The PDK used here is ASAP7 with modified .lib files: the timing, capacitance and power values were changed, while the .lef, .gds and wire RC files are unchanged. All results below are for the modified .lib, and differ from what the original PDK gives.

===== src/rtl/mem_ctrl.sv =====
// -----------------------------------------------------------------------------
// mem_ctrl: backing-memory responder beneath the cache's memory bus.
// Accepts one request per cycle with no back-pressure. WRITEs update the word
// array immediately. READs capture the pre-edge word and carry it down a
// LATENCY-stage valid/data shift pipeline, so responses come back in order
// after a fixed latency.
//
// Ports:
//   clk       bus clock, all state updates on posedge
//   rst_n     asynchronous active-low reset (clears memory, pipeline, counters)
//   req_op    0 NOP, 1 READ, 2 WRITE, 3 reserved (behaves as NOP)
//   req_addr  word address of the request
//   req_data  write data, used only by WRITE
//   rsp_vld   one-cycle pulse per read response
//   rsp_data  read data; holds its last value while rsp_vld is low
//   rd_count  READs accepted since reset, 16-bit wrapping
//   wr_count  WRITEs accepted since reset, 16-bit wrapping
// -----------------------------------------------------------------------------
module mem_ctrl #(
    parameter int unsigned ADDR_WIDTH = 6,
    parameter int unsigned DATA_WIDTH = 8,
    parameter int unsigned LATENCY    = 3
) (
    input  logic                  clk,
    input  logic                  rst_n,
    input  logic [1:0]            req_op,
    input  logic [ADDR_WIDTH-1:0] req_addr,
    input  logic [DATA_WIDTH-1:0] req_data,
    output logic                  rsp_vld,
    output logic [DATA_WIDTH-1:0] rsp_data,
    output logic [15:0]           rd_count,
    output logic [15:0]           wr_count
);

    localparam int unsigned DEPTH = 1 << ADDR_WIDTH;
    localparam int unsigned CNT_W = 16;
    localparam logic [1:0]  OP_READ  = 2'd1;
    localparam logic [1:0]  OP_WRITE = 2'd2;

    // Elaboration-time guard on the pipeline depth.
    if (LATENCY < 1 || LATENCY > 16) begin : g_bad_latency
        $fatal(1, "mem_ctrl: LATENCY must be in 1..16");
    end

    logic [DATA_WIDTH-1:0] mem_q  [DEPTH];
    logic [DATA_WIDTH-1:0] mem_d  [DEPTH];
    logic                  vld_q  [LATENCY];
    logic                  vld_d  [LATENCY];
    logic [DATA_WIDTH-1:0] data_q [LATENCY];
    logic [DATA_WIDTH-1:0] data_d [LATENCY];
    logic [CNT_W-1:0]      rd_count_q, rd_count_d;
    logic [CNT_W-1:0]      wr_count_q, wr_count_d;
    logic                  is_rd_c;
    logic                  is_wr_c;

    // Next-state: memory write, read pipeline shift, request counters.
    always_comb begin
        is_rd_c    = (req_op == OP_READ);
        is_wr_c    = (req_op == OP_WRITE);
        mem_d      = mem_q;
        vld_d      = vld_q;
        data_d     = data_q;
        rd_count_d = rd_count_q;
        wr_count_d = wr_count_q;

        if (is_wr_c) begin
            mem_d[req_addr] = req_data;
            wr_count_d      = wr_count_q + CNT_W'(1);
        end

        // Stage 0 samples the array before this edge's write lands, so a
        // WRITE issued later never disturbs a READ already in flight.
        vld_d[0] = is_rd_c;
        if (is_rd_c) begin
            data_d[0]  = mem_q[req_addr];
            rd_count_d = rd_count_q + CNT_W'(1);
        end

        // Data stages only load behind a valid, so the last stage (rsp_data)
        // holds the most recent response through idle cycles.
        for (int i = 1; i < int'(LATENCY); i++) begin
            vld_d[i] = vld_q[i-1];
            if (vld_q[i-1]) begin
                data_d[i] = data_q[i-1];
            end
        end
    end

    // State registers; reset discards in-flight reads and clears the array.
    always_ff @(posedge clk or negedge rst_n) begin
        if (!rst_n) begin
            for (int i = 0; i < int'(DEPTH); i++) begin
                mem_q[i] <= '0;
            end
            for (int i = 0; i < int'(LATENCY); i++) begin
                vld_q[i]  <= 1'b0;
                data_q[i] <= '0;
            end
            rd_count_q <= '0;
            wr_count_q <= '0;
        end else begin
            mem_q      <= mem_d;
            vld_q      <= vld_d;
            data_q     <= data_d;
            rd_count_q <= rd_count_d;
            wr_count_q <= wr_count_d;
        end
    end

    assign rsp_vld  = vld_q[LATENCY-1];
    assign rsp_data = data_q[LATENCY-1];
    assign rd_count = rd_count_q;
    assign wr_count = wr_count_q;

endmodule

===== config.mk =====
export PLATFORM = asap7
export DESIGN_NAME = mem_ctrl
export DESIGN_NICKNAME = d
export VERILOG_FILES = /design/src/rtl/mem_ctrl.sv
export SDC_FILE = /design/constraint.sdc
export NUM_CORES = 1
export LEC_CHECK = 0
export BUFFER_PORTS_ARGS = -buffer_cell BUFx2_ASAP7_75t_R
export CELL_PAD_IN_SITES_DETAIL_PLACEMENT = 1
export CELL_PAD_IN_SITES_GLOBAL_PLACEMENT = 2
export CORE_MARGIN = 0.5
export CORE_UTILIZATION = 40
export CORNER = TC
export DETAILED_ROUTE_END_ITERATION = 8
export GPL_TIMING_DRIVEN = 1
export PLACE_DENSITY = 0.9
export SYNTH_ARGS = -nofsm -noshare
export SYNTH_HDL_FRONTEND = slang
export SYNTH_SLANG_ARGS = --single-unit
export TC_NLDM_LIB_FILES = /design/modified/asap7sc7p5t_AO_RVT_TT_nldm_211120.lib /design/modified/asap7sc7p5t_INVBUF_RVT_TT_nldm_220122.lib /design/modified/asap7sc7p5t_OA_RVT_TT_nldm_211120.lib /design/modified/asap7sc7p5t_SIMPLE_RVT_TT_nldm_211120.lib /design/modified/asap7sc7p5t_SEQ_RVT_TT_nldm_220123.lib

===== constraint.sdc =====
# times in ps, capacitances in fF
create_clock -name clk -period 330 [get_ports clk]
set_clock_uncertainty 5 [all_clocks]
set_input_delay 66 -clock clk [delete_from_list [all_inputs] [get_ports clk]]
set_output_delay 66 -clock clk [all_outputs]
set_load 0.5 [all_outputs]

===== asap7_excerpts/config.mk =====
# Some lines of asap7/config.mk
# A value set with ?= is a default, which the design's own settings replace.
export DONT_USE_CELLS          = *x1p*_ASAP7* *xp*_ASAP7*
export DONT_USE_CELLS          += SDF* ICG*
export MIN_ROUTING_LAYER       ?= M2
export MIN_CLK_ROUTING_LAYER   ?= M4
export MAX_ROUTING_LAYER       ?= M7

===== asap7_excerpts/tech.lef =====
# Some lines of asap7/lef/asap7_tech_1x_201209.lef
LAYER M1
  TYPE ROUTING ;
  DIRECTION VERTICAL ;
  PITCH 0.036 ;
  WIDTH 0.018 ;
END M1
LAYER M2
  TYPE ROUTING ;
  DIRECTION HORIZONTAL ;
  WIDTH 0.018 ;
  PITCH 0.045 0.036 ;
END M2
LAYER M3
  TYPE ROUTING ;
  DIRECTION VERTICAL ;
  PITCH 0.036 ;
  WIDTH 0.018 ;
END M3
LAYER M4
  TYPE ROUTING ;
  DIRECTION HORIZONTAL ;
  PITCH 0.048 ;
  WIDTH 0.024 ;
END M4
LAYER M5
  TYPE ROUTING ;
  DIRECTION VERTICAL ;
  PITCH 0.048 ;
  WIDTH 0.024 ;
END M5
LAYER M6
  TYPE ROUTING ;
  DIRECTION HORIZONTAL ;
  PITCH 0.064 ;
  WIDTH 0.032 ;
END M6
LAYER M7
  TYPE ROUTING ;
  DIRECTION VERTICAL ;
  PITCH 0.064 ;
  WIDTH 0.032 ;
  TYPE ROUTING ;
  DIRECTION VERTICAL ;
END M7
# Some lines of asap7/lef/asap7sc7p5t_28_R_1x_220121a.lef
SITE asap7sc7p5t
  CLASS CORE ;
  SIZE 0.054 BY 0.270 ;
END asap7sc7p5t

===== asap7_excerpts/setRC.tcl =====
# Some lines of asap7/setRC.tcl
# kohm/um and fF/um, for estimates until the routed wires are extracted.
set_layer_rc -layer M2 -resistance 4.62311E-02 -capacitance 1.84542E-01
set_layer_rc -layer M3 -resistance 3.63251E-02 -capacitance 1.53955E-01
set_layer_rc -layer M4 -resistance 2.03083E-02 -capacitance 1.89434E-01
set_layer_rc -layer M5 -resistance 1.93005E-02 -capacitance 1.71593E-01
set_layer_rc -layer M6 -resistance 1.18619E-02 -capacitance 1.76146E-01
set_layer_rc -layer M7 -resistance 1.25311E-02 -capacitance 1.47030E-01
set_wire_rc -signal -resistance 3.23151E-02 -capacitance 1.73323E-01
set_wire_rc -clock -resistance 5.13971E-02 -capacitance 1.44549E-01

===== asap7_excerpts/modified/cells.lib =====
/* modified .lib: these are not the original PDK's values */
/* Excerpt of the modified library that the flow read. Cells: for some kinds of gate, the type with
   the most total area after synthesis (run 1). Some cells of the worst setup path after layout (run
   1) are included. Delay tables are given for some arcs of that path, cut to the rows and columns
   near its slews and loads. Of an arc's conditions, only those that set its delay on the path are
   kept. Further tables are examples, with their first few index points only. All files have the
   units and conditions of the first. Everything else is left out. */
/* /design/modified/asap7sc7p5t_AO_RVT_TT_nldm_211120.lib (modified) */
library (asap7sc7p5t_AO_RVT_TT_nldm_211120) {
  delay_model : table_lookup;
  capacitive_load_unit (1,ff);
  leakage_power_unit : "1pW";
  time_unit : "1ps";
  voltage_unit : "1V";
  nom_voltage : 0.7;
  lu_table_template (delay_template_7x7_x1) {
    variable_1 : input_net_transition;
    variable_2 : total_output_net_capacitance;
  }
  power_lut_template (power_template_7x7_x1) {
    variable_1 : input_transition_time;
    variable_2 : total_output_net_capacitance;
  }
  cell (AO21x1_ASAP7_75t_R) {
    area : 0.08748;
    leakage_power () {
      value : 259.653;
    }
    pin (Y) {
      direction : output;
      function : "(A1 * A2) + (B)";
      max_capacitance : 46.08;
      timing () {
        related_pin : "B";
        timing_sense : positive_unate;
        timing_type : combinational;
        when : "(!A1 * A2)";
        cell_rise (delay_template_7x7_x1) {
          index_1 ("10, 20");
          index_2 ("1.44, 2.88, 5.76");
          values ( \
            "22.8845, 30.0828, 44.1655", \
            "26.5472, 33.7602, 47.8734" \
          );
        }
      }
      internal_power () {
        related_pin : "B";
        when : "(!A1 * !A2)";
        rise_power (power_template_7x7_x1) {
          index_1 ("5, 10, 20");
          index_2 ("0.72, 1.44");
          values ( \
            "0.11219, 0.11669", \
            "0.107572, 0.111818", \
            "0.103048, 0.106626" \
          );
        }
      }
    }
    pin (A1) {
      direction : input;
      capacitance : 0.533784;
      rise_capacitance : 0.533784;
      fall_capacitance : 0.52558;
    }
    pin (A2) {
      direction : input;
      capacitance : 0.547219;
      rise_capacitance : 0.547219;
      fall_capacitance : 0.546826;
    }
    pin (B) {
      direction : input;
      capacitance : 0.547908;
      rise_capacitance : 0.54193;
      fall_capacitance : 0.547908;
    }
  }
  cell (AO221x1_ASAP7_75t_R) {
    area : 0.1458;
    pin (Y) {
      direction : output;
      function : "(A1 * A2) + (B1 * B2) + (C)";
      max_capacitance : 46.08;
      timing () {
        related_pin : "B2";
        timing_sense : positive_unate;
        timing_type : combinational;
        when : "(A1 * !A2 * B1 * !C)";
        cell_rise (delay_template_7x7_x1) {
          index_1 ("20, 40, 80");
          index_2 ("0.72, 1.44, 2.88, 5.76");
          values ( \
            "32.2818, 36.8702, 44.8309, 59.364", \
            "37.1133, 41.8061, 49.8365, 64.4267", \
            "44.5066, 49.3474, 57.5574, 72.3197" \
          );
        }
      }
    }
    pin (A1) {
      direction : input;
      capacitance : 0.453034;
      rise_capacitance : 0.446324;
      fall_capacitance : 0.453034;
    }
    pin (A2) {
      direction : input;
      capacitance : 0.420102;
      rise_capacitance : 0.417976;
      fall_capacitance : 0.420102;
    }
    pin (B1) {
      direction : input;
      capacitance : 0.497123;
      rise_capacitance : 0.496939;
      fall_capacitance : 0.497123;
    }
    pin (B2) {
      direction : input;
      capacitance : 0.465556;
      rise_capacitance : 0.465556;
      fall_capacitance : 0.460229;
    }
    pin (C) {
      direction : input;
      capacitance : 0.462392;
      rise_capacitance : 0.456242;
      fall_capacitance : 0.462392;
    }
  }
}
/* /design/modified/asap7sc7p5t_INVBUF_RVT_TT_nldm_220122.lib (modified) */
library (asap7sc7p5t_INVBUF_RVT_TT_nldm_211120) {
  lu_table_template (delay_template_7x7_x1) {
    variable_1 : input_net_transition;
    variable_2 : total_output_net_capacitance;
  }
  cell (BUFx2_ASAP7_75t_R) {
    area : 0.0729;
    leakage_power () {
      value : 308.323;
    }
    pin (Y) {
      direction : output;
      function : "A";
      max_capacitance : 92.16;
      timing () {
        related_pin : "A";
        timing_sense : positive_unate;
        timing_type : combinational;
        cell_rise (delay_template_7x7_x1) {
          index_1 ("5, 10");
          index_2 ("1.44, 2.88");
          values ( \
            "14.0541, 16.8057", \
            "15.5293, 18.2231" \
          );
        }
      }
    }
    pin (A) {
      direction : input;
      capacitance : 0.598392;
      rise_capacitance : 0.598392;
      fall_capacitance : 0.598338;
    }
  }
  cell (INVx1_ASAP7_75t_R) {
    area : 0.04374;
    leakage_power () {
      value : 60.879;
    }
    pin (Y) {
      direction : output;
      function : "!A";
      max_capacitance : 46.08;
      timing () {
        related_pin : "A";
        timing_sense : negative_unate;
        timing_type : combinational;
        cell_rise (delay_template_7x7_x1) {
          index_1 ("5, 10");
          index_2 ("0.72, 1.44");
          values ( \
            "5.94015, 8.46348", \
            "7.48145, 9.98967" \
          );
        }
      }
    }
    pin (A) {
      direction : input;
      capacitance : 0.526939;
      rise_capacitance : 0.526939;
      fall_capacitance : 0.5267;
    }
  }
}
/* /design/modified/asap7sc7p5t_OA_RVT_TT_nldm_211120.lib (modified) */
library (asap7sc7p5t_OA_RVT_TT_nldm_211120) {
  lu_table_template (delay_template_7x7_x1) {
    variable_1 : input_net_transition;
    variable_2 : total_output_net_capacitance;
  }
  cell (OA211x2_ASAP7_75t_R) {
    area : 0.11664;
    leakage_power () {
      value : 194.889;
    }
    pin (Y) {
      direction : output;
      function : "(A1 * B * C) + (A2 * B * C)";
      max_capacitance : 92.16;
    }
    pin (A1) {
      direction : input;
      capacitance : 0.536901;
      rise_capacitance : 0.531435;
      fall_capacitance : 0.536901;
    }
    pin (A2) {
      direction : input;
      capacitance : 0.568599;
      rise_capacitance : 0.568316;
      fall_capacitance : 0.568599;
    }
    pin (B) {
      direction : input;
      capacitance : 0.433193;
      rise_capacitance : 0.433193;
      fall_capacitance : 0.426304;
    }
    pin (C) {
      direction : input;
      capacitance : 0.444899;
      rise_capacitance : 0.444899;
      fall_capacitance : 0.435442;
    }
  }
  cell (OA21x2_ASAP7_75t_R) {
    area : 0.10206;
    pin (Y) {
      direction : output;
      function : "(A1 * B) + (A2 * B)";
      max_capacitance : 92.16;
      timing () {
        related_pin : "A1";
        timing_sense : positive_unate;
        timing_type : combinational;
        cell_rise (delay_template_7x7_x1) {
          index_1 ("10, 20");
          index_2 ("1.44, 2.88");
          values ( \
            "34.955, 40.6517", \
            "40.0718, 45.6821" \
          );
        }
      }
    }
    pin (A1) {
      direction : input;
      capacitance : 0.610152;
      rise_capacitance : 0.601859;
      fall_capacitance : 0.610152;
    }
    pin (A2) {
      direction : input;
      capacitance : 0.64338;
      rise_capacitance : 0.642316;
      fall_capacitance : 0.64338;
    }
    pin (B) {
      direction : input;
      capacitance : 0.629919;
      rise_capacitance : 0.629919;
      fall_capacitance : 0.621622;
    }
  }
  cell (OA31x2_ASAP7_75t_R) {
    area : 0.2187;
    pin (Y) {
      direction : output;
      function : "(A1 * B1) + (A2 * B1) + (A3 * B1)";
      max_capacitance : 92.16;
      timing () {
        related_pin : "A3";
        timing_sense : positive_unate;
        timing_type : combinational;
        cell_rise (delay_template_7x7_x1) {
          index_1 ("20, 40");
          index_2 ("1.44, 2.88");
          values ( \
            "45.564, 51.5817", \
            "54.5031, 60.5774" \
          );
        }
      }
    }
    pin (A1) {
      direction : input;
      capacitance : 0.969932;
      rise_capacitance : 0.952119;
      fall_capacitance : 0.969932;
    }
    pin (A2) {
      direction : input;
      capacitance : 0.974949;
      rise_capacitance : 0.958921;
      fall_capacitance : 0.974949;
    }
    pin (A3) {
      direction : input;
      capacitance : 1.17;
      rise_capacitance : 1.17;
      fall_capacitance : 1.16839;
    }
    pin (B1) {
      direction : input;
      capacitance : 0.55198;
      rise_capacitance : 0.55198;
      fall_capacitance : 0.543454;
    }
  }
}
/* /design/modified/asap7sc7p5t_SIMPLE_RVT_TT_nldm_211120.lib (modified) */
library (asap7sc7p5t_SIMPLE_RVT_TT_nldm_211120) {
  lu_table_template (delay_template_7x7_x1) {
    variable_1 : input_net_transition;
    variable_2 : total_output_net_capacitance;
  }
  power_lut_template (power_template_7x7_x1) {
    variable_1 : input_transition_time;
    variable_2 : total_output_net_capacitance;
  }
  cell (AND2x4_ASAP7_75t_R) {
    area : 0.1458;
    leakage_power () {
      value : 605.137;
    }
    pin (Y) {
      direction : output;
      function : "(A * B)";
      max_capacitance : 184.32;
      timing () {
        related_pin : "A";
        timing_sense : positive_unate;
        timing_type : combinational;
        cell_rise (delay_template_7x7_x1) {
          index_1 ("5, 10");
          index_2 ("2.88, 5.76");
          values ( \
            "29.3542, 34.8875", \
            "31.2195, 36.7638" \
          );
        }
      }
    }
    pin (A) {
      direction : input;
      capacitance : 0.767115;
      rise_capacitance : 0.767115;
      fall_capacitance : 0.750105;
    }
    pin (B) {
      direction : input;
      capacitance : 0.739813;
      rise_capacitance : 0.739088;
      fall_capacitance : 0.739813;
    }
  }
  cell (NAND2x1_ASAP7_75t_R) {
    area : 0.08748;
    leakage_power () {
      value : 221.702;
    }
    pin (Y) {
      direction : output;
      function : "(!A) + (!B)";
      max_capacitance : 46.08;
      timing () {
        related_pin : "B";
        timing_sense : negative_unate;
        timing_type : combinational;
        cell_rise (delay_template_7x7_x1) {
          index_1 ("40, 80, 160");
          index_2 ("0.72, 1.44, 2.88");
          values ( \
            "20.7978, 26.3394, 34.9669", \
            "28.2587, 35.9149, 47.6026", \
            "39.1906, 49.4809, 65.5462" \
          );
        }
      }
    }
    pin (A) {
      direction : input;
      capacitance : 0.901067;
      rise_capacitance : 0.901067;
      fall_capacitance : 0.868114;
    }
    pin (B) {
      direction : input;
      capacitance : 0.901201;
      rise_capacitance : 0.899847;
      fall_capacitance : 0.901201;
    }
  }
  cell (NOR2x1_ASAP7_75t_R) {
    area : 0.08748;
    leakage_power () {
      value : 178.897;
    }
    pin (Y) {
      direction : output;
      function : "(!A * !B)";
      max_capacitance : 46.08;
      timing () {
        related_pin : "A";
        timing_sense : negative_unate;
        timing_type : combinational;
        cell_rise (delay_template_7x7_x1) {
          index_1 ("5, 10, 20");
          index_2 ("0.72, 1.44, 2.88");
          values ( \
            "13.1995, 17.1897, 25.0504", \
            "15.338, 19.3596, 27.2612", \
            "18.7332, 23.2083, 31.1523" \
          );
        }
      }
      internal_power () {
        related_pin : "B";
        rise_power (power_template_7x7_x1) {
          index_1 ("5, 10, 20");
          index_2 ("0.72, 1.44, 2.88");
          values ( \
            "0.31019, 0.316269, 0.320638", \
            "0.300356, 0.30971, 0.312305", \
            "0.293604, 0.298588, 0.304126" \
          );
        }
      }
    }
    pin (A) {
      direction : input;
      capacitance : 0.801088;
      rise_capacitance : 0.770994;
      fall_capacitance : 0.801088;
    }
    pin (B) {
      direction : input;
      capacitance : 0.813744;
      rise_capacitance : 0.813744;
      fall_capacitance : 0.811768;
    }
  }
  cell (OR4x1_ASAP7_75t_R) {
    area : 0.10206;
    leakage_power () {
      value : 164.33;
    }
    pin (Y) {
      direction : output;
      function : "(A) + (B) + (C) + (D)";
      max_capacitance : 46.08;
      timing () {
        related_pin : "A";
        timing_sense : positive_unate;
        timing_type : combinational;
        cell_rise (delay_template_7x7_x1) {
          index_1 ("5, 10, 20");
          index_2 ("0.72, 1.44");
          values ( \
            "11.8769, 14.5747", \
            "13.3684, 16.0535", \
            "15.9335, 18.6202" \
          );
        }
      }
    }
    pin (A) {
      direction : input;
      capacitance : 0.465016;
      rise_capacitance : 0.465016;
      fall_capacitance : 0.462148;
    }
    pin (B) {
      direction : input;
      capacitance : 0.430447;
      rise_capacitance : 0.422038;
      fall_capacitance : 0.430447;
    }
    pin (C) {
      direction : input;
      capacitance : 0.427266;
      rise_capacitance : 0.418883;
      fall_capacitance : 0.427266;
    }
    pin (D) {
      direction : input;
      capacitance : 0.442441;
      rise_capacitance : 0.432738;
      fall_capacitance : 0.442441;
    }
  }
  cell (TIEHIx1_ASAP7_75t_R) {
    area : 0.04374;
    leakage_power () {
      value : 1.96411;
    }
    pin (H) {
      direction : output;
      function : "1";
    }
  }
  cell (XNOR2x2_ASAP7_75t_R) {
    area : 0.16038;
    leakage_power () {
      value : 298.037;
    }
    pin (Y) {
      direction : output;
      function : "(A * B) + (!A * !B)";
      max_capacitance : 92.16;
      timing () {
        related_pin : "A";
        timing_sense : positive_unate;
        timing_type : combinational;
        when : "B";
        cell_rise (delay_template_7x7_x1) {
          index_1 ("5, 10");
          index_2 ("1.44, 2.88, 5.76");
          values ( \
            "21.2269, 24.8092, 30.9613", \
            "22.3461, 25.928, 32.0812" \
          );
        }
      }
    }
    pin (A) {
      direction : input;
      capacitance : 0.778124;
      rise_capacitance : 0.774714;
      fall_capacitance : 0.778124;
    }
    pin (B) {
      direction : input;
      capacitance : 0.752278;
      rise_capacitance : 0.752278;
      fall_capacitance : 0.668616;
    }
  }
}
/* /design/modified/asap7sc7p5t_SEQ_RVT_TT_nldm_220123.lib (modified) */
library (asap7sc7p5t_SEQ_RVT_TT_nldm_220123) {
  lu_table_template (delay_template_7x7) {
    variable_1 : input_net_transition;
    variable_2 : total_output_net_capacitance;
  }
  power_lut_template (passive_power_template_7x1) {
    variable_1 : input_transition_time;
  }
  cell (DFFASRHQNx1_ASAP7_75t_R) {
    area : 0.37908;
    leakage_power () {
      value : 421.29;
    }
    pin (QN) {
      direction : output;
      function : "IQN";
      max_capacitance : 46.08;
      timing () {
        related_pin : "CLK";
        timing_sense : non_unate;
        timing_type : rising_edge;
        cell_fall (delay_template_7x7) {
          index_1 ("10, 20, 40");
          index_2 ("1.44, 2.88");
          values ( \
            "85.5968, 98.5919", \
            "90.4002, 103.398", \
            "98.5011, 111.503" \
          );
        }
      }
    }
    pin (CLK) {
      direction : input;
      capacitance : 0.499931;
      rise_capacitance : 0.499931;
      fall_capacitance : 0.497984;
      internal_power () {
        when : "(!D * !RESETN * !SETN * !QN)";
        rise_power (passive_power_template_7x1) {
          index_1 ("5, 10, 20");
          values ( \
            "0.299056, 0.295801, 0.290335" \
          );
        }
      }
    }
    pin (D) {
      direction : input;
      capacitance : 0.606613;
      rise_capacitance : 0.606613;
      fall_capacitance : 0.603455;
    }
    pin (RESETN) {
      direction : input;
      capacitance : 0.798973;
      rise_capacitance : 0.798973;
      fall_capacitance : 0.79631;
    }
    pin (SETN) {
      direction : input;
      capacitance : 1.16581;
      rise_capacitance : 1.16342;
      fall_capacitance : 1.16581;
    }
    ff (IQN,IQNN) {
      clear : "!SETN";
      clocked_on : "CLK";
      next_state : "!D";
      preset : "!RESETN";
    }
  }
}

Results with the modified .lib:
; ---- Cells and area after synthesis (run 1), for the excerpt's cell types
[synth_cell_usage]
columns = lib_cell, n, total_area_um2
row1 = DFFASRHQNx1, 571, 216.455
row2 = NOR2x1, 459, 40.153
row3 = AO21x1, 454, 39.716
row4 = NAND2x1, 372, 32.543
row5 = OA211x2, 223, 26.011
row6 = BUFx2, 203, 14.799
row7 = INVx1, 273, 11.941
row8 = OA21x2, 90, 9.185
row9 = OR4x1, 45, 4.593
row10 = AND2x4, 30, 4.374
row11 = XNOR2x2, 24, 3.849
row12 = OA31x2, 8, 1.750
row13 = AO221x1, 11, 1.604
row14 = TIEHIx1, 1, 0.044
row15 = types not in the excerpt (17), 200, 21.287
row16 = all cells, 2964, 428.302

; ---- Cell delays on the worst setup path of the routed design (run 1)
; With extracted wires. A load is pins plus wire; the timer also models wire resistance, so a delay can differ from the table's value at that load.
[layout_launch]
path_type = register to register
launch_clock_arrival_ps = 90.0
[layout_arcs]
columns = lib_cell, arc, edges, input_wire_delay_ps, in_slew_ps, load_cap_fF, cell_delay_ps, t_out_ps
row1 = DFFASRHQNx1, CLK->QN, rise->fall, 0.0, 18.8, 2.13, 96.0, 185.9
row2 = NAND2x1, B->Y, fall->rise, 0.3, 47.8, 0.66, 21.8, 207.9
row3 = OA211x2, B->Y, rise->rise, 0.1, 22.7, 0.66, 44.8, 252.8
row4 = OA21x2, A1->Y, rise->rise, 0.0, 16.8, 0.70, 35.5, 288.4
row5 = AO21x1, B->Y, rise->rise, 0.1, 14.8, 2.34, 28.9, 317.4
row6 = AO221x1, B2->Y, rise->rise, 0.6, 31.9, 1.84, 41.9, 359.9
row7 = OA31x2, A3->Y, rise->rise, 0.3, 28.6, 0.70, 46.3, 406.5
[layout_capture]
arrival_ps = 406.5
required_time_ps = 381.0
path_slack_ps = -25.5

Results with the modified .lib:
==> impl_metrics.env, run 1 <==
export IMPL_netlist_area_um2=428
export IMPL_endpoint_kind="flop"
export IMPL_hold_viol=0
export IMPL_fmax_ghz=2.81
export IMPL_leakage_nw=683
export IMPL_grt_pass1_vias=27382
export IMPL_layout_drive_gt1_share_pct=23.9
export IMPL_n_fill_cell=6777
export IMPL_crit_type="reg -> reg"
export IMPL_synthCells=2964
export IMPL_arrival_ps=407
export IMPL_clock_path_buffers=3
export IMPL_drv_slew=0
export IMPL_core_rowCount=121
export IMPL_drc=0
export IMPL_vias=30161
export IMPL_slew_headroom_pct=23.8
export IMPL_async_flop_share_pct=100
export IMPL_cp_data_required_time_ps=381
export IMPL_post_route_min_period_ps=355
export IMPL_worst_pin_slew_ps=244
export IMPL_synth_avg_cell_area_um2=0.145
export IMPL_cts_sinks=571
export IMPL_dieArea_mm2=0.00114
export IMPL_yosysTopAreaCell="DFFASRHQNx1"
export IMPL_clk_latency_ps=91
export IMPL_yosysWarningCount=1
export IMPL_cts_clk_slew_worst_paths_ps=22
export IMPL_hold_ws_ps=13.4
export IMPL_synthTopCellsByCount="DFFASRHQNx1 (571), NOR2x1 (459), AO21x1 (454)"
export IMPL_ir_worst_vdd_v=0.00915
export IMPL_post_synth_top_count_cell="DFFASRHQNx1"
export IMPL_m3_usage_pct=23.7
export IMPL_die_w_um=33.7
export IMPL_root_buffer="BUFx8"
export IMPL_vias_per_cell=7.45
export IMPL_hpwl_mm=7.41
export IMPL_yosys_top_cells_area="DFFASRHQNx1 (51%), NOR2x1 (9.4%), AO21x1 (9.3%)"
export IMPL_rsz0062_at_grt="yes"
export IMPL_post_route_util_pct=46.5
export IMPL_routed_wl_mm=10.7
export IMPL_antenna_left=0
export IMPL_io_pins=59
export IMPL_grt_total_usage_pct=11.1
export IMPL_m4_usage_pct=1.39
export IMPL_io_buffer_count=58
export IMPL_hold_class="in -> async"
export IMPL_start_util_pct=40.1
export IMPL_grt_first_pass_wirelength_mm=16.1
export IMPL_drv_cap=0
export IMPL_place_congestion=0.573
export IMPL_die_h_um=33.7
export IMPL_violations="setup timing"
export IMPL_antennaDiodeCount=0
export IMPL_nNetsFinal=3737
export IMPL_cts_tree="done"
export IMPL_grtUsagem2_pct=27.9
export IMPL_grt_start_max_net_pins=89
export IMPL_finalCritPeriodShare_pct=108
export IMPL_crit_fanout=2
export IMPL_cts_buffers=31
export IMPL_setup_violations_final=10
export IMPL_busiest_layer="M2"
export IMPL_synth_seq_cells=571
export IMPL_pre_cts_ws_ps=-77.9
export IMPL_seq_area_frac_synth_pct=50.5
export IMPL_startpoint_type="flop"
export IMPL_fin_ws_ps=-25.5
export IMPL_htreeDepth=1
export IMPL_power_density_mw_per_mm2=10600
export IMPL_wire_per_inst_um=2.64
export IMPL_coreArea_mm2=0.00107
export IMPL_drtPass1Iterations=4
export IMPL_status="finished with violations"
export IMPL_synth_top_area_share_pct=50.5
export IMPL_grt_ovfl_total=0
export IMPL_synth_cell_types=31
export IMPL_area_growth_pct=15.9
export IMPL_synth_main_ff_cell="DFFASRHQNx1"
export IMPL_first_iter_violations=756
==> through the flow <==
| step | TNS [ps] | total power, W | std cells | cell area, µm² |
|---|---|---|---|---|
| floorplan | -49.5 | 0.00365 | 3534 | 455 |
| global placement | -14215 | 0.00391 | 3955 | 480 |
| detailed placement | -15461 | 0.00392 | 3955 | 480 |
| CTS | -181 | 0.00526 | 4032 | 495 |
| global route | -225 | 0.00539 | 4046 | 497 |
| finish | -145 | 0.00525 | 4046 | 497 |
==> layout by cell type (no fill, tap or decap), types with 17 or more instances in the layout <==
cell,netlist,routed
DFFASRHQNx1,571,571
TIEHIx1,1,571
NOR2x1,459,459
AO21x1,454,454
NAND2x1,372,367
INVx1,273,275
OA211x2,223,223
BUFx3,19,221
BUFx6f,8,102
OA21x2,90,90
BUFx2,203,59
OR3x1,51,51
OR4x1,45,45
AND2x4,30,30
BUFx16f,0,28
AND3x1,26,25
XNOR2x2,24,24
NOR2x2,17,17
==> worst max-delay path: stages, from the launching register on <==
cell and delay, ps:
DFFASRHQNx1 96, NAND2x1 22, OA211x2 45, OA21x2 36
AO21x1 29, AO221x1 42, OA31x2 46
==> layout make-up <==
type | instances | area [µm²] | share of cell area [%]
inverters | 276 | 12.1 | 2.45
clock inverters | 26 | 3.47 | 0.699
flip-flops and latches | 571 | 216 | 43.6
well taps | 303 | 8.84 | 1.78
tie cells | 571 | 25.0 | 5.03
multi-input cells | 1882 | 182 | 36.6
clock buffers | 31 | 9.51 | 1.91
repair buffers | 386 | 39.3 | 7.91
==> state kept, by name (all words and copies together), names as in the netlist <==
register,cells
data_q,16
rd_count,16
wr_count,16
rsp_vld,1
mem_q,512
vld_d,2
rsp_data,8
==> final timing paths <==
path	from	endpoint	slack, ps	cells after the start
min in group clk	req_data[4]	mem_q[324]	22	2
hold reg to reg	wr_count[15]	wr_count[15]	86	2
max in group asynchronous	rst_n	mem_q[348]	209	4
hold / removal	rst_n	mem_q[63]	13	4
setup reg to reg	mem_q[39]	data_q[23]	-25	6
setup / recovery	mem_q[39]	data_q[23]	-25	6
==> power breakdown <==
part	total [W]	internal [W]	switching, W
combinational	0.00119	0.000654	0.000532
sequential	0.00272	0.00251	0.000209
clock	0.00135	0.000531	0.000817
total	0.00525	0.00370	0.00156
==> metal layers <==
metal  part of all wire, %  wire [µm]  vias to the layer above
M6                       0          0                        0
M2                      37       3950                    17670
M1                       -          -                    10668
M5                     1.2        125                        0
M7                       0          0                        -
M4                      10       1090                      100
M3                      52       5510                     1723
==> cell families after synthesis <==
logic type                after synthesis  synth area share (%)
other                                   1                0.0102
xor gates and xnor gates               24                 0.899
buffers and inverters                 510                  7.09
DFF                                   571                  50.5
AOI/OAI and AO/OA                     826                  19.6
and+or+nand+nor                      1032                  21.9
==> repair_timing <==
| action | in CTS | in global routing |
|---|---|---|
| gates cloned | 0 | 0 |
| gates resized for setup | 0 | 4 |
| pin swaps | 54 | 29 |
| endpoints found under the hold margin | 24 | 0 |
| endpoints found under the setup margin | 12 | 12 |
| setup buffers | 17 | 14 |
| hold buffers | 3 | 0 |
Note: power is estimated with default switching activity, not from simulation.
==> run 2: changes to the inputs <==
--- a/config.mk
+++ b/config.mk
@@ -9,11 +9,11 @@
 export CELL_PAD_IN_SITES_DETAIL_PLACEMENT = 1
 export CELL_PAD_IN_SITES_GLOBAL_PLACEMENT = 2
 export CORE_MARGIN = 0.5
-export CORE_UTILIZATION = 40
+export CORE_UTILIZATION = 44
 export CORNER = TC
 export DETAILED_ROUTE_END_ITERATION = 8
 export GPL_TIMING_DRIVEN = 1
-export PLACE_DENSITY = 0.9
+export PLACE_DENSITY = 0.93
 export SYNTH_ARGS = -nofsm -noshare
 export SYNTH_HDL_FRONTEND = slang
 export SYNTH_SLANG_ARGS = --single-unit
==> constraint.sdc (replaced) <==
# times in ps, capacitances in fF
create_clock -name clk -period 350 [get_ports clk]
set_clock_uncertainty 5 [all_clocks]
set_input_delay 70 -clock clk [delete_from_list [all_inputs] [get_ports clk]]
set_output_delay 70 -clock clk [all_outputs]
set_load 0.5 [all_outputs]
Results with the modified .lib:
==> impl_metrics.env, run 2 (synthesis results as in run 1) <==
export IMPL_status="finished with violations"
export IMPL_violations="hold timing, setup timing"
export IMPL_drv_slew=0
export IMPL_clock_path_buffers=3
export IMPL_routed_wl_mm=10.2
export IMPL_rsz0062_at_grt="yes"
export IMPL_first_iter_violations=796
export IMPL_worst_pin_slew_ps=250
export IMPL_grt_start_max_net_pins=115
export IMPL_cts_sinks=571
export IMPL_largest_reg_flops=512
export IMPL_area_growth_pct=14.2
export IMPL_startpoint_type="flop"
export IMPL_die_h_um=32.2
export IMPL_vias_per_cell=7.49
export IMPL_cts_clk_slew_worst_paths_ps=17
export IMPL_arrival_ps=413
export IMPL_regMostFlops="mem_q"
export IMPL_cp_data_required_time_ps=403
export IMPL_nNetsFinal=3668
export IMPL_startpoint="mem_q[81]"
export IMPL_crit_type="reg -> reg"
export IMPL_hold_class="in -> async"
export IMPL_drv_cap=0
export IMPL_grt_first_pass_wirelength_mm=15.4
export IMPL_grt_pass1_vias=26837
export IMPL_drtPass1Iterations=5
export IMPL_endpoint_kind="flop"
export IMPL_post_route_min_period_ps=360
export IMPL_grtUsagem2_pct=30.3
export IMPL_dieArea_mm2=0.00104
export IMPL_cts_tree="done"
export IMPL_mostFrequentLayoutCells="DFFASRHQNx1 (571), TIEHIx1 (571), NOR2x1 (459)"
export IMPL_crit_fanout=2
export IMPL_fmax_ghz=2.78
export IMPL_die_w_um=32.2
export IMPL_crit_reg2reg_launch="mem_q[81]"
export IMPL_r2r_setup_slack_ps=-10
export IMPL_cts_buffers=30
export IMPL_coreArea_um2=967
export IMPL_m4_usage_pct=1.44
export IMPL_rr_endpoint="data_q[17]"
export IMPL_setup_violations_final=4
export IMPL_wire_per_inst_um=2.57
export IMPL_layout_drive_gt1_share_pct=22.2
export IMPL_leakage_nw=656
export IMPL_grt_total_usage_pct=11.7
export IMPL_root_buffer="BUFx8"
export IMPL_clk_latency_ps=94
export IMPL_pre_cts_ws_ps=-54.5
export IMPL_place_congestion=0.564
export IMPL_htreeDepth=1
export IMPL_ir_worst_vdd_v=0.00530
export IMPL_core_rowCount=115
export IMPL_fin_tns_setup_ps=-21.9
export IMPL_finalCritPeriodShare_pct=103
export IMPL_hold_viol=9
export IMPL_drc=0
export IMPL_start_util_pct=44.3
export IMPL_fin_ws_ps=-9.89
export IMPL_power_density_mw_per_mm2=9960
export IMPL_antenna_left=0
export IMPL_post_route_util_pct=50.6
export IMPL_grt_ovfl_total=0
export IMPL_busiest_layer="M2"
export IMPL_slew_headroom_pct=21.8
export IMPL_hpwl_mm=6.99
export IMPL_m3_usage_pct=24.3
export IMPL_io_pins=59
export IMPL_antennaDiodeCount=0
export IMPL_ff2ff_path_depth=6
export IMPL_vias=29650
export IMPL_hold_ws_ps=-3.92
export IMPL_io_buffer_count=58
==> run 2: cell types whose count changed in the layout (fill, tap and decap cells not counted), moves of 4 or more <==
cell	change
BUFx6f	-13
NAND2x2	-4
BUFx3	-57
NAND2x1	+4
==> run 2: critical path, cell delays in order (launching register included) <==
cell         delay, ps
DFFASRHQNx1         93
NAND2x1             21
OA211x2             49
OR3x1               18
AND3x1              41
AO221x1             42
OA31x2              52
==> run 2: through the flow <==
| step | total power [W] | hold slack [ps] | area, µm² | cells |
|---|---|---|---|---|
| finish | 0.00487 | -3.92 | 489 | 3961 |
| global route | 0.00500 | 1.39 | 489 | 3961 |
| CTS | 0.00487 | 5.63 | 488 | 3955 |
| detailed placement | 0.00366 | 77.2 | 474 | 3876 |
| global placement | 0.00364 | 77.0 | 474 | 3876 |
| floorplan | 0.00344 | 34.7 | 453 | 3534 |
==> run 2: power by group <==
| group | internal (W) | leakage [nW] | switching (W) |
|---|---|---|---|
| sequential | 0.00237 | 165 | 0.000201 |
| combinational | 0.000593 | 455 | 0.000481 |
| clock | 0.000478 | 36.1 | 0.000750 |
==> run 2: how the worst max path moves through the flow <==
stage                      end  slack (ps)
global placement    data_q[16]         -54
finish              data_q[17]         -10
floorplan           mem_q[453]          -5
global route        data_q[17]         -15
CTS                 data_q[16]          -9
detailed placement  data_q[16]         -55
==> run 2: layout make-up <==
type	count	area, µm²
fillers	6329	478
clock inverters	25	3.30
repair buffers	318	33.0
well taps	288	8.40
multi-input cells	1882	182
tie cells	571	25.0
flip-flops and latches	571	216
clock buffers	30	9.19
inverters	276	12.1
==> run 2: what timing repair did <==
item,4_1_cts,5_1_grt
setup buffers,21,5
gates resized for setup,4,0
setup endpoints to repair,6,7
hold buffers,3,0
endpoints found under the hold margin,365,0
pin swaps,30,10
==> run 2: per-layer routing <==
metal  part of all wire [%]  wire length (µm)
M2                       38              3830
M3                       50              5100
M4                       11              1130
M5                      1.0               103
M6                        0                 0
M7                        0                 0
==> run 3: changes to the inputs <==
--- a/config.mk
+++ b/config.mk
@@ -8,6 +8,7 @@
 export BUFFER_PORTS_ARGS = -buffer_cell BUFx2_ASAP7_75t_R
 export CELL_PAD_IN_SITES_DETAIL_PLACEMENT = 1
 export CELL_PAD_IN_SITES_GLOBAL_PLACEMENT = 2
+export CORE_ASPECT_RATIO = 1.75
 export CORE_MARGIN = 0.5
 export CORE_UTILIZATION = 44
 export CORNER = TC
Results with the modified .lib:
==> impl_metrics.env, run 3 (synthesis results as in run 1) <==
export IMPL_dieArea_mm2=0.00104
export IMPL_switchingPower_w=0.00139
export IMPL_leakage_nw=646
export IMPL_io_pins=59
export IMPL_drv_cap=0
export IMPL_n_fill_cell=6301
export IMPL_first_iter_violations=730
export IMPL_wl_m2_mm=3.37
export IMPL_cts_tree="done"
export IMPL_mostFrequentLayoutCells="DFFASRHQNx1 (571), TIEHIx1 (571), NOR2x1 (459)"
export IMPL_drtPass1Iterations=4
export IMPL_max_stage_delay_ps=93
export IMPL_crit_type="reg -> reg"
export IMPL_instances_no_fill=3958
export IMPL_place_area_um2=474
export IMPL_ir_worst_vdd_v=0.00469
export IMPL_drv_slew=0
export IMPL_grt_start_max_net_pins=73
export IMPL_grt_total_usage_pct=12.0
export IMPL_fmax_ghz=2.77
export IMPL_violations="hold timing, setup timing"
export IMPL_grt_ovfl_total=0
export IMPL_regMostFlops="mem_q"
export IMPL_slew_headroom_pct=29.8
export IMPL_htreeDepth=1
export IMPL_core_rowCount=152
export IMPL_antennaDiodeCount=0
export IMPL_cts_buffers=26
export IMPL_rsz0062_at_grt="yes"
export IMPL_stdcell_area_um2=486
export IMPL_worst_pin_slew_ps=225
export IMPL_crit_fanout=2
export IMPL_wl_m4_um=931
export IMPL_die_w_um=24.6
export IMPL_post_route_min_period_ps=361
export IMPL_power_share_clock_pct=23.4
export IMPL_cp_slowest_cell="DFFASRHQNx1"
export IMPL_cts_clk_slew_worst_paths_ps=23
export IMPL_io_buffer_count=58
export IMPL_grt_first_pass_wirelength_mm=15.8
export IMPL_start_util_pct=44.3
export IMPL_seqPwrFrac_pct=53.9
export IMPL_swShare_pct=29.2
export IMPL_hold_ws_ps=-1.72
export IMPL_wire_per_inst_um=2.67
export IMPL_vias_per_cell=7.41
export IMPL_cts_sinks=571
export IMPL_status="finished with violations"
export IMPL_finalCritPeriodShare_pct=103
export IMPL_startpoint_type="flop"
export IMPL_arrival_ps=414
export IMPL_pre_cts_ws_ps=-65.6
export IMPL_clock_path_buffers=3
export IMPL_root_buffer="BUFx8"
export IMPL_area_growth_pct=13.4
export IMPL_combPwrFrac_pct=22.7
export IMPL_fin_ws_ps=-11.2
export IMPL_largest_reg_flops=512
export IMPL_antenna_left=0
export IMPL_cp_data_required_time_ps=403
export IMPL_place_congestion=0.597
export IMPL_routed_wl_mm=10.6
export IMPL_placedCellCount=3893
export IMPL_hold_viol=2
export IMPL_layout_drive_gt1_share_pct=21.8
export IMPL_hold_class="in -> async"
export IMPL_setup_violations_final=4
export IMPL_vias=29340
export IMPL_p_int_w=0.00336
export IMPL_endpoint_kind="flop"
export IMPL_drc=0
export IMPL_coreArea_um2=966
export IMPL_wl_m3_mm=6.01
export IMPL_die_h_um=42.3
export IMPL_grt_pass1_vias=27279
export IMPL_hpwl_mm=7.42
export IMPL_power_density_mw_per_mm2=9780
export IMPL_nNetsFinal=3655
export IMPL_path_cells="NAND2x1 -> OA211x2 -> OA21x2 -> AO21x1 -> AO221x1 -> OA31x2"
export IMPL_clk_latency_ps=87
[run 3: changes by cell type in the layout (fill, tap and decap cells not counted), moves of 2 or more]
cell,previous run,this run
AND3x1,23,25
BUFx6f,89,95
CKINVDCx6p67,3,0
INVx6,3,1
BUFx10,3,0
BUFx16f,27,24
BUFx3,164,154
INVx2,7,5
INVx5,1,3
[run 3: power by group through the flow]
stage               Combinational, W  Clock [W]  Sequential [W]
floorplan                   0.000860          0         0.00258
global placement             0.00105          0         0.00260
detailed placement           0.00106          0         0.00261
CTS                          0.00107    0.00111         0.00256
global route                 0.00113    0.00116         0.00257
finish                       0.00108    0.00111         0.00256
[run 3: metal layers]
metal	track usage [%]	share of wire, %	vias up
M1	-	-	10497
M2	25.7	32	17163
M3	28.8	57	1571
M4	1.37	8.8	109
M5	2.07	2.3	0
M6	0	0	0
M7	0	0	-
[run 3: layout make-up]
| type | count | area (µm²) | share of cell area, % |
|---|---|---|---|
| clock buffers | 27 | 8.22 | 1.69 |
| clock inverters | 18 | 1.43 | 0.294 |
| inverters | 276 | 12.1 | 2.50 |
| multi-input cells | 1882 | 182 | 37.4 |
| flip-flops and latches | 571 | 216 | 44.6 |
| well taps | 304 | 8.86 | 1.83 |
| tie cells | 571 | 25.0 | 5.14 |
| repair buffers | 309 | 31.9 | 6.57 |
[run 3: final timing paths]
check,from,to,slack (ps),depth (start not counted)
worst max-delay path,mem_q[321],data_q[17],-11,6
worst max register to register,mem_q[321],data_q[17],-11,6
min in group clk,req_op[1],rd_count[2],26,3
max in group asynchronous,rst_n,mem_q[417],241,3
worst min register to register,data_q[17],data_q[9],79,1
worst min-delay path,rst_n,mem_q[74],-2,3
[run 3: critical path: cells and delay by family (launching register included)]
kind | cells | cell delay (ps)
DFF | 1 | 93
AOI/OAI and AO/OA | 5 | 210
and+or+nand+nor | 1 | 21
[run 3: through the flow]
stage	setup TNS (ps)	util [%]	total power, W
after floorplan	-34.3	-	0.00344
after global placement	-9289	49.1	0.00365
after detailed placement	-10041	49.1	0.00367
after CTS	-20.9	50.2	0.00475
after global routing	-60.2	50.3	0.00487
final	-33.7	50.3	0.00475
[run 3: repair_timing]
action                     in CTS  in global routing
setup endpoints to repair       8                  9
gates cloned                    0                  0
gates resized for setup         1                  2
hold endpoints to repair       69                  0
setup buffers                   9                  9
pin swaps                      24                  9
hold buffers                    2                  0
